--- config.mk ---
export PLATFORM = asap7
export DESIGN_NAME = alu_mul_sequencer
export DESIGN_NICKNAME = d
export VERILOG_FILES = /design/src/rtl/alu_mul_sequencer.sv
export SDC_FILE = /design/constraint.sdc
export NUM_CORES = 1
export LEC_CHECK = 0
export BUFFER_PORTS_ARGS = -buffer_cell BUFx2_ASAP7_75t_R
export CORE_AREA = 1 1 23.2 14.6
export CORNER = TC
export DETAILED_ROUTE_END_ITERATION = 16
export DIE_AREA = 0 0 24.2 15.6
export MAX_ROUTING_LAYER = M5
export PLACE_DENSITY = 0.66
export SYNTH_ARGS = -nofsm -noshare
export SYNTH_HDL_FRONTEND = slang
export SYNTH_SLANG_ARGS = --single-unit
--- constraint.sdc ---
# times in ps, capacitances in fF
create_clock -name clk -period 370 [get_ports clk]
set_input_delay 55.5 -clock clk [delete_from_list [all_inputs] [get_ports clk]]
set_output_delay 55.5 -clock clk [all_outputs]
set_load 0.5 [all_outputs]
--- src/rtl/alu_mul_sequencer.sv ---
// rtl/alu_mul_sequencer.sv - shift-and-add multiply sequencer that borrows the shared ALU
// Passes core ALU traffic through when idle; owns the ALU adder while a multiply runs.
module alu_mul_sequencer #(
  parameter int         WIDTH   = 32,
  parameter logic [2:0] ALU_ADD = 3'b000
) (
  input  logic             clk,
  input  logic             reset_n,
  input  logic             Start,
  input  logic [WIDTH-1:0] A,
  input  logic [WIDTH-1:0] B,
  input  logic [WIDTH-1:0] CoreSrcA,
  input  logic [WIDTH-1:0] CoreSrcB,
  input  logic [2:0]       CoreALUControl,
  output logic [WIDTH-1:0] SrcA,
  output logic [WIDTH-1:0] SrcB,
  output logic [2:0]       ALUControl,
  input  logic [WIDTH-1:0] ALUResult,
  output logic             Busy,
  output logic             Done,
  output logic [WIDTH-1:0] Result
);

  localparam int            CW   = $clog2(WIDTH);
  localparam logic [CW-1:0] LAST = CW'(WIDTH - 1);

  typedef enum logic [1:0] {IDLE, RUN, DONE} state_t;

  state_t           state_q, state_d;
  logic [WIDTH-1:0] acc_q, acc_d;
  logic [WIDTH-1:0] mcand_q, mcand_d;
  logic [WIDTH-1:0] mplier_q, mplier_d;
  logic [CW-1:0]    count_q, count_d;
  logic [WIDTH-1:0] result_q, result_d;
  logic             busy_q, busy_d;
  logic             done_q, done_d;

  always_comb begin
    state_d  = state_q;
    acc_d    = acc_q;
    mcand_d  = mcand_q;
    mplier_d = mplier_q;
    count_d  = count_q;
    result_d = result_q;
    busy_d   = busy_q;
    done_d   = 1'b0;
    case (state_q)
      IDLE: begin
        if (Start) begin
          acc_d    = '0;
          mcand_d  = A;
          mplier_d = B;
          count_d  = '0;
          busy_d   = 1'b1;
          if (B != '0) begin
            state_d = RUN;
          end else begin
            state_d  = DONE;
            result_d = '0;
            done_d   = 1'b1;
          end
        end
      end
      RUN: begin
        acc_d    = ALUResult;
        mcand_d  = mcand_q << 1;
        mplier_d = mplier_q >> 1;
        count_d  = count_q + CW'(1);
        // Stop as soon as no multiplier bits remain above the one consumed now.
        if (mplier_q[WIDTH-1:1] == '0 || count_q == LAST) begin
          state_d  = DONE;
          result_d = ALUResult;
          done_d   = 1'b1;
        end
      end
      DONE: begin
        state_d = IDLE;
        busy_d  = 1'b0;
      end
      default: begin
        state_d = IDLE;
        busy_d  = 1'b0;
      end
    endcase
  end

  always_ff @(posedge clk or negedge reset_n) begin
    if (!reset_n) begin
      state_q  <= IDLE;
      acc_q    <= '0;
      mcand_q  <= '0;
      mplier_q <= '0;
      count_q  <= '0;
      result_q <= '0;
      busy_q   <= 1'b0;
      done_q   <= 1'b0;
    end else begin
      state_q  <= state_d;
      acc_q    <= acc_d;
      mcand_q  <= mcand_d;
      mplier_q <= mplier_d;
      count_q  <= count_d;
      result_q <= result_d;
      busy_q   <= busy_d;
      done_q   <= done_d;
    end
  end

  always_comb begin
    SrcA       = CoreSrcA;
    SrcB       = CoreSrcB;
    ALUControl = CoreALUControl;
    case (state_q)
      RUN: begin
        SrcA       = acc_q;
        SrcB       = mplier_q[0] ? mcand_q : '0;
        ALUControl = ALU_ADD;
      end
      DONE: begin
        SrcA       = '0;
        SrcB       = '0;
        ALUControl = ALU_ADD;
      end
      default: ;
    endcase
  end

  assign Busy   = busy_q;
  assign Done   = done_q;
  assign Result = result_q;

endmodule
Word-level counts from Yosys, hierarchy flattened. Cells that the tools add are included.

Bits in registers: 137. Bits of input ports: 166. Output and inout port bits: 101. Word-level logic and storage cells: 52.

$add $sub $neg: 1. Equality and inequality tests: 6. Mux-type cells: 26. Bitwise logic cells: 1. Reductions and logical operators: 10.

Operators by type and width (number): one-hot mux 32 bit (2 select lines) (6); 2-to-1 mux 32 bit (7); nonzero test 32 bit (1); zero test 31 bit (1); one-hot mux 5 bit (2 select lines) (1); 2-to-1 mux 2 bit (3); inequality test 2 bit, second input constant (3); AND reduction 2 bit (3); adder 5 x 1 -> 5 bit, second input constant (1); == test 5 bit, second input constant (1); 2-to-1 mux 5 bit (1); 2-to-1 mux 1 bit (4); one-hot mux 1 bit (2 select lines) (2); one-hot mux 2 bit (2 select lines) (1); AND reduction 4 bit (1); 2-to-1 mux 3 bit (1); == test 2 x 1 -> 1 bit, second input constant (1); == test 2 bit, second input constant (1); zero test 2 bit (1); nonzero test 2 bit (1); OR reduction 2 bit (1); logical OR 1 bit (1); inverter 1 bit (1).

Logic depth before layout (Yosys ltp). Gate-level depths: netlist of run 1.

Word-level depth: 4. Depth in mapped cells: 7. Mapped depth without buffers: 5.

Least setup slack after synthesis of run 1. Ideal clock, no wire load.

Path type: reg-to-output. Start: register state_q[0]. End: output port SrcB[10]. Arrival time: 234.0 ps. Required time: 314.5 ps. Slack: 80.5 ps. Cell stages (with the launch flop): 8. Path buffers: 3. Path through: DFFASRHQNx1 -> BUFx3 -> INVx2 -> NAND2x2 -> BUFx2 -> NOR2x1 -> BUFx2 -> AO22x1.

Word-level cells in the longest chain between the ends: 2. Elaborated cells between the ends (all ways): 3. Classes of those cells: 2 x eq/ne; 1 x mux.

RTL lines: from (decl) (RTL line 29) `state_t state_q, state_d;`; from (signal assigned) (RTL line 98) `state_q <= state_d;`; == test 2 bit / == test 2 x 1 -> 1 bit (equally long branches) (RTL line 113) `case (state_q)`; one-hot mux 32 bit (2 select lines) * (RTL line 113); to (decl) (RTL line 16) `output logic [WIDTH-1:0] SrcB,`.

Every way passes the cells marked *; elsewhere a longest branch is shown, timed or not.

Worst setup path after layout of run 1.
Start: register state_q[0]. End: output port SrcA[28].

Word-level cells in the longest chain between the ends: 2. Elaborated cells between the ends (all ways): 3. Classes of those cells: 2 x eq/ne; 1 x mux.

RTL lines: == test 2 bit / == test 2 x 1 -> 1 bit (equally long branches) (RTL line 113); one-hot mux 32 bit (2 select lines) * (RTL line 113); to (decl) (RTL line 15) `output logic [WIDTH-1:0] SrcA,`.

Marks and branches as above.

==> impl_metrics.json, run 1 <==
{
  "wl_m3_um": 1350,
  "power_density_mw_per_mm2": 17500,
  "place.gp.congestion": 0.602,
  "worstPathArrival_ps": 307,
  "ys.flop_type": "DFFASRHQNx1",
  "grt.total_usage_pct": 13.4,
  "clk_latency_ps": 79,
  "die-area_um2": 378,
  "fin_crit_sh_pct": 98.1,
  "drt-m2-wl_um": 1430,
  "clkTransAtPathRegs_ps": 13,
  "cts-root-buf": "BUFx8",
  "wl_m4_um": 362,
  "synthDistinctLibCells": 30,
  "dp_hpwl_um": 2210,
  "ys_ff_latch": 137,
  "synthesis.area_um2": 125,
  "async_flop_share_pct": 100,
  "vdd_ir_drop_max_v": 0.00650,
  "fmax_mhz": 2760,
  "cts_tree": "built",
  "synth.top_cell.area_share_pct": 41.6,
  "cp_max_fo": 24,
  "die_h_um": 15.6,
  "overflow": 0,
  "grt_pass1_vias": 9213,
  "drive_above_1_share_pct": 44.5,
  "vias": 9976,
  "avgViaCountPerCell": 7.62,
  "synth_most_common_cell": "DFFASRHQNx1",
  "synthCells": 825,
  "die_w_um": 24.2,
  "core_um2": 299,
  "wl_um": 3290,
  "insertedDiodeCount": 0,
  "crit_path_end_kind": "output port",
  "io_buffers": 266,
  "nets": 1363,
  "worstHoldPathType": "input port to asynchronous set/reset pin",
  "fin_hold_ws_ps": 4.31,
  "synthTopCellsByCount": "DFFASRHQNx1 (137), INVx1 (101), BUFx2 (73), NAND2x1 (68), AO22x1 (65)",
  "maxCapViolations": 0,
  "cts_buffer_depth": 2,
  "yosysTopAreaCell": "DFFASRHQNx1",
  "status": "completed",
  "worst_pin_slew_ps": 151,
  "dr.first_iter.drc_count": 323,
  "grt_pass1_wl_um": 4970,
  "io_pins": 267,
  "min_period_ps": 363,
  "firstDrtPassIters": 4,
  "htree_levels": 4,
  "final_antenna_net_count": 0,
  "wl_per_cell_um": 2.51,
  "setup_viol": 0,
  "dp.cells": 1264,
  "grt_start_max_net_pins": 161,
  "ys_seq_area_share_pct": 41.6,
  "cts.sinks": 137,
  "fp-row-count": 50,
  "synth_area_leaders": "DFFASRHQNx1 (42%), AO22x1 (6.8%), AO211x2 (6.0%)",
  "critPathKind": "register to output port",
  "drc": 0,
  "rsz0062_at_grt": "yes",
  "maxSlewViolCount": 0,
  "start_util_pct": 41.8,
  "avgSynthCellArea_um2": 0.151,
  "finalHoldViolCount": 0,
  "syn2layout_area_growth_pct": 26.5,
  "final_cells": 1310,
  "cts_made_buffers": 17,
  "start_kind": "register",
  "power.total_mw": 2.77,
  "yosysWarnings": 1,
  "p_leak_nw": 110,
  "crit_required_ps": 315,
  "fin_worst_skew_ps": 5.80,
  "relSlewSlack_pct": 52.9
}
layout make-up:
cell class	count	area, um2
sequential	137	51.9
timing repair buffer	298	23.7
clock buffer	28	6.87
tie	137	5.99
tap	100	2.92
clock inverter	4	0.306
fill	1511	141
inverter	102	4.49
multi-input combinational	504	61.9
worst max-delay path: stages (launching register included):
cell,delay [ps]
DFFASRHQNx1,72
INVx3,24
BUFx12f,27
BUFx12f,25
AO21x1,24
AO22x1,26
BUFx2,19
where the power goes:
part | switching (mW) | internal [mW] | leakage (nW)
Combinational | 0.599 | 0.709 | 75.1
Sequential | 0.148 | 0.731 | 23.8
Clock | 0.199 | 0.387 | 10.9
Total | 0.946 | 1.83 | 110
per-layer routing:
metal | vias up | share of wire [%] | global-route usage (%)
M1 | 3579 | - | -
M2 | 5561 | 43 | 26.3
M3 | 658 | 41 | 17.3
M4 | 178 | 11 | 4.76
M5 | 0 | 4.4 | 2.99
M6 | 0 | 0 | -
M7 | - | 0 | -
flip-flops by register name (all words and copies together) (netlist names):
| signal | count |
|---|---|
| Result | 32 |
| acc_q | 32 |
| mcand_q | 32 |
| mplier_q | 32 |
| count_q | 5 |
| state_q | 2 |
| Busy | 1 |
| Done | 1 |
stage by stage:
| step | utilization (%) | cell area (um2) | TNS [ps] | worst slack [ps] |
|---|---|---|---|---|
| floorplan | - | 131 | 0 | 80.5 |
| global placement | 49.8 | 149 | 0 | 34.5 |
| global route | 52.9 | 158 | -2.81 | -1.92 |
| detailed placement | 49.8 | 149 | 0 | 25.3 |
| CTS | 52.5 | 157 | 0 | 0.509 |
| finish | 52.9 | 158 | 0 | 7.20 |
final timing paths:
| kind | from | end | slack [ps] | depth (start not counted) |
|---|---|---|---|---|
| max reg2reg | state_q[0] | Result[1] | 19 | 6 |
| min reg2reg | mcand_q[17] | mcand_q[17] | 58 | 1 |
| max | state_q[0] | SrcA[28] | 7 | 6 |
| max in group asynchronous | reset_n | mcand_q[20] | 240 | 3 |
| min | reset_n | mcand_q[3] | 4 | 2 |
| min in group clk | ALUResult[24] | acc_q[24] | 5 | 2 |
cell usage in the layout, fill, tap and decap left out, types with 2 or more instances in the layout:
cell type    count
OR5x1            2
AO32x1          34
OR4x1            7
NAND2x1         68
BUFx2          274
INVx1          101
OA211x2         64
AO211x2         32
INVx3            4
BUFx12f          3
BUFx16f         16
AO22x1          65
OAI21x1          3
NOR2x1           2
OR2x2            2
AND2x2          35
BUFx4            3
BUFx3           12
NOR2x2           3
BUFx10           6
TIEHIx1        137
AOI21x1         63
OR3x1            2
OA31x2          32
DFFASRHQNx1    137
AO21x1          40
BUFx6f           8
OA21x2          36
AND3x1           2
BUFx8            2
AND4x1           7
cells by family (layout without fill, tap and decap cells):
family | count (synthesis) | in the layout | synth area share (%)
AOI/OAI and AO/OA | 369 | 369 | 39.5
buffers and inverters | 185 | 432 | 9.20
DFF | 137 | 137 | 41.6
and+or+nand+nor | 132 | 133 | 9.58
other | 1 | 137 | 0.0350
xor gates and xnor gates | 1 | 2 | 0.128
timing repair:
| item | 4_1_cts | 5_1_grt |
|---|---|---|
| gates cloned | 1 | 3 |
| setup buffers | 5 | 1 |
| pin swaps | 2 | 1 |
| gates resized for setup | 3 | 7 |
| hold buffers | 2 | 2 |
| endpoints found under the setup margin | 60 | 59 |
| hold endpoints to repair | 19 | 2 |
Power figures use the tool's default switching activity.
==> inputs of run 2 (changes only) <==
--- a/config.mk
+++ b/config.mk
@@ -6,12 +6,12 @@
 export NUM_CORES = 1
 export LEC_CHECK = 0
 export BUFFER_PORTS_ARGS = -buffer_cell BUFx2_ASAP7_75t_R
-export CORE_AREA = 1 1 23.2 14.6
+export CORE_AREA = 1 1 20.8 13.1
 export CORNER = TC
 export DETAILED_ROUTE_END_ITERATION = 16
-export DIE_AREA = 0 0 24.2 15.6
+export DIE_AREA = 0 0 21.8 14.1
 export MAX_ROUTING_LAYER = M5
-export PLACE_DENSITY = 0.66
+export PLACE_DENSITY = 0.81
 export SYNTH_ARGS = -nofsm -noshare
 export SYNTH_HDL_FRONTEND = slang
 export SYNTH_SLANG_ARGS = --single-unit
==> run 2 against run 1 <==
Net effect: hold slack worse by 1.9 ps; critical path type unchanged; sequential power about the same; non-clock buffer count up 38; worst setup slack worse by 3.0 ps.
==> impl_metrics.json, run 2 (synthesis gave the netlist of run 1 again) <==
{
  "vias": 10000,
  "worstHoldPathType": "input port to asynchronous set/reset pin",
  "status": "completed",
  "rsz0062_at_grt": "yes",
  "p_leak_nw": 112,
  "setup_viol": 0,
  "drive_above_1_share_pct": 46.1,
  "wl_per_cell_um": 2.30,
  "wl_um": 3070,
  "final_cell_area_um2": 159,
  "grt.total_usage_pct": 15.4,
  "nets": 1401,
  "overflow": 0,
  "maxCapViolations": 0,
  "dp.cells": 1249,
  "start_util_pct": 53.2,
  "final_antenna_net_count": 0,
  "maxSlewViolCount": 0,
  "core_um2": 235,
  "final_common_cell": "BUFx2",
  "htree_levels": 4,
  "worstPathArrival_ps": 310,
  "r2r_start": "state_q[0]",
  "cts.sinks": 137,
  "dp_hpwl_um": 2060,
  "place.gp.congestion": 0.585,
  "fin_worst_skew_ps": 5.52,
  "placed_cell_area_um2": 148,
  "relSlewSlack_pct": 29.4,
  "clkTransAtPathRegs_ps": 15,
  "cts_made_buffers": 17,
  "io_pins": 267,
  "fin_hold_ws_ps": 2.39,
  "fmax_mhz": 2730,
  "power_density_mw_per_mm2": 16700,
  "clk_latency_ps": 84,
  "final_cell_mix": "BUFx2 (278), DFFASRHQNx1 (137), TIEHIx1 (137), INVx1 (101), NAND2x1 (67)",
  "fp-row-count": 44,
  "vdd_ir_drop_max_v": 0.00615,
  "die_h_um": 14.1,
  "io_buffers": 266,
  "crit_path_end_kind": "output port",
  "power.total_mw": 2.66,
  "fin_ws_ps": 4.24,
  "grt_pass1_vias": 9097,
  "finalHoldViolCount": 0,
  "dr.first_iter.drc_count": 272,
  "r2r_setup_slack_ps": 12,
  "cts-root-buf": "BUFx4",
  "syn2layout_area_growth_pct": 27.7,
  "fin_crit_sh_pct": 98.9,
  "insertedDiodeCount": 0,
  "place_ws_ps": 42.5,
  "worst_pin_slew_ps": 226,
  "grt_pass1_wl_um": 4710,
  "avgViaCountPerCell": 7.53,
  "reg2reg_depth": 6,
  "r2r-end": "mplier_q[22]",
  "drc": 0,
  "cts_tree": "built",
  "final_cells": 1333,
  "grt_start_max_net_pins": 124,
  "die_w_um": 21.8,
  "die-area_um2": 307,
  "firstDrtPassIters": 4,
  "min_period_ps": 366,
  "cp_max_fo": 7,
  "crit_required_ps": 315,
  "cts_buffer_depth": 2,
  "critPathKind": "register to output port",
  "start_kind": "register"
}
==> run 2: cell types whose count changed in the layout (fill, tap and decap cells not counted), sizes merged <==
cell	change
BUF	+34
INV	+1
==> run 2: per-layer routing <==
metal,routed length [um],GRT usage [%],share of wire [%]
M7,0,-,0
M6,0,-,0
M5,147,3.72,4.8
M4,371,3.84,12
M3,1380,21.3,45
M2,1170,29.5,38
==> run 2: final cells by class <==
cell class,count,area (um2)
inverter,102,4.49
fill,1202,75.4
clock buffer,24,4.58
multi-input combinational,504,62.3
tap,88,2.57
tie,137,5.99
timing repair buffer,336,27.2
clock inverter,5,0.408
sequential,137,51.9
==> run 2: per-stage QoR <==
| stage | util [%] | TNS (ps) |
|---|---|---|
| 3_5_place_dp | 63.0 | 0 |
| 4_1_cts | 66.7 | 0 |
| 5_1_grt | 67.9 | -243 |
| 2_1_floorplan | - | 0 |
| 6_report | 67.9 | 0 |
| 3_3_place_gp | 63.0 | 0 |
==> run 2: repair_timing <==
item | 4_1_cts | 5_1_grt
hold buffers | 32 | 3
pin swaps | 2 | 14
endpoints found under the setup margin | 66 | 63
gates resized for setup | 12 | 40
hold endpoints to repair | 74 | 3
setup buffers | 6 | 8
gates cloned | 2 | 4
==> run 2: where the power goes <==
group          switching (mW)  internal (mW)
combinational           0.601          0.752
clock                   0.171          0.258
sequential              0.149          0.730
total                   0.921           1.74
==> run 2: worst max-delay path by stage <==
stage | startpoint | endpoint | slack (ps) | cells past startpoint
6_report | state_q[0] | SrcA[25] | 4 | 6
5_1_grt | state_q[0] | SrcA[24] | -9 | 6
4_1_cts | state_q[0] | SrcA[2] | 1 | 5
3_5_place_dp | state_q[1] | mplier_q[19] | 42 | 4
3_3_place_gp | state_q[1] | mplier_q[20] | 47 | 4
2_1_floorplan | state_q[0] | SrcB[10] | 80 | 7
==> run 2: worst max-delay path, cell delays in order (launching register included) <==
cell,delay [ps]
DFFASRHQNx1,77
BUFx10,39
BUFx6f,22
AND2x2,21
AO21x1,21
AO22x1,25
BUFx2,19
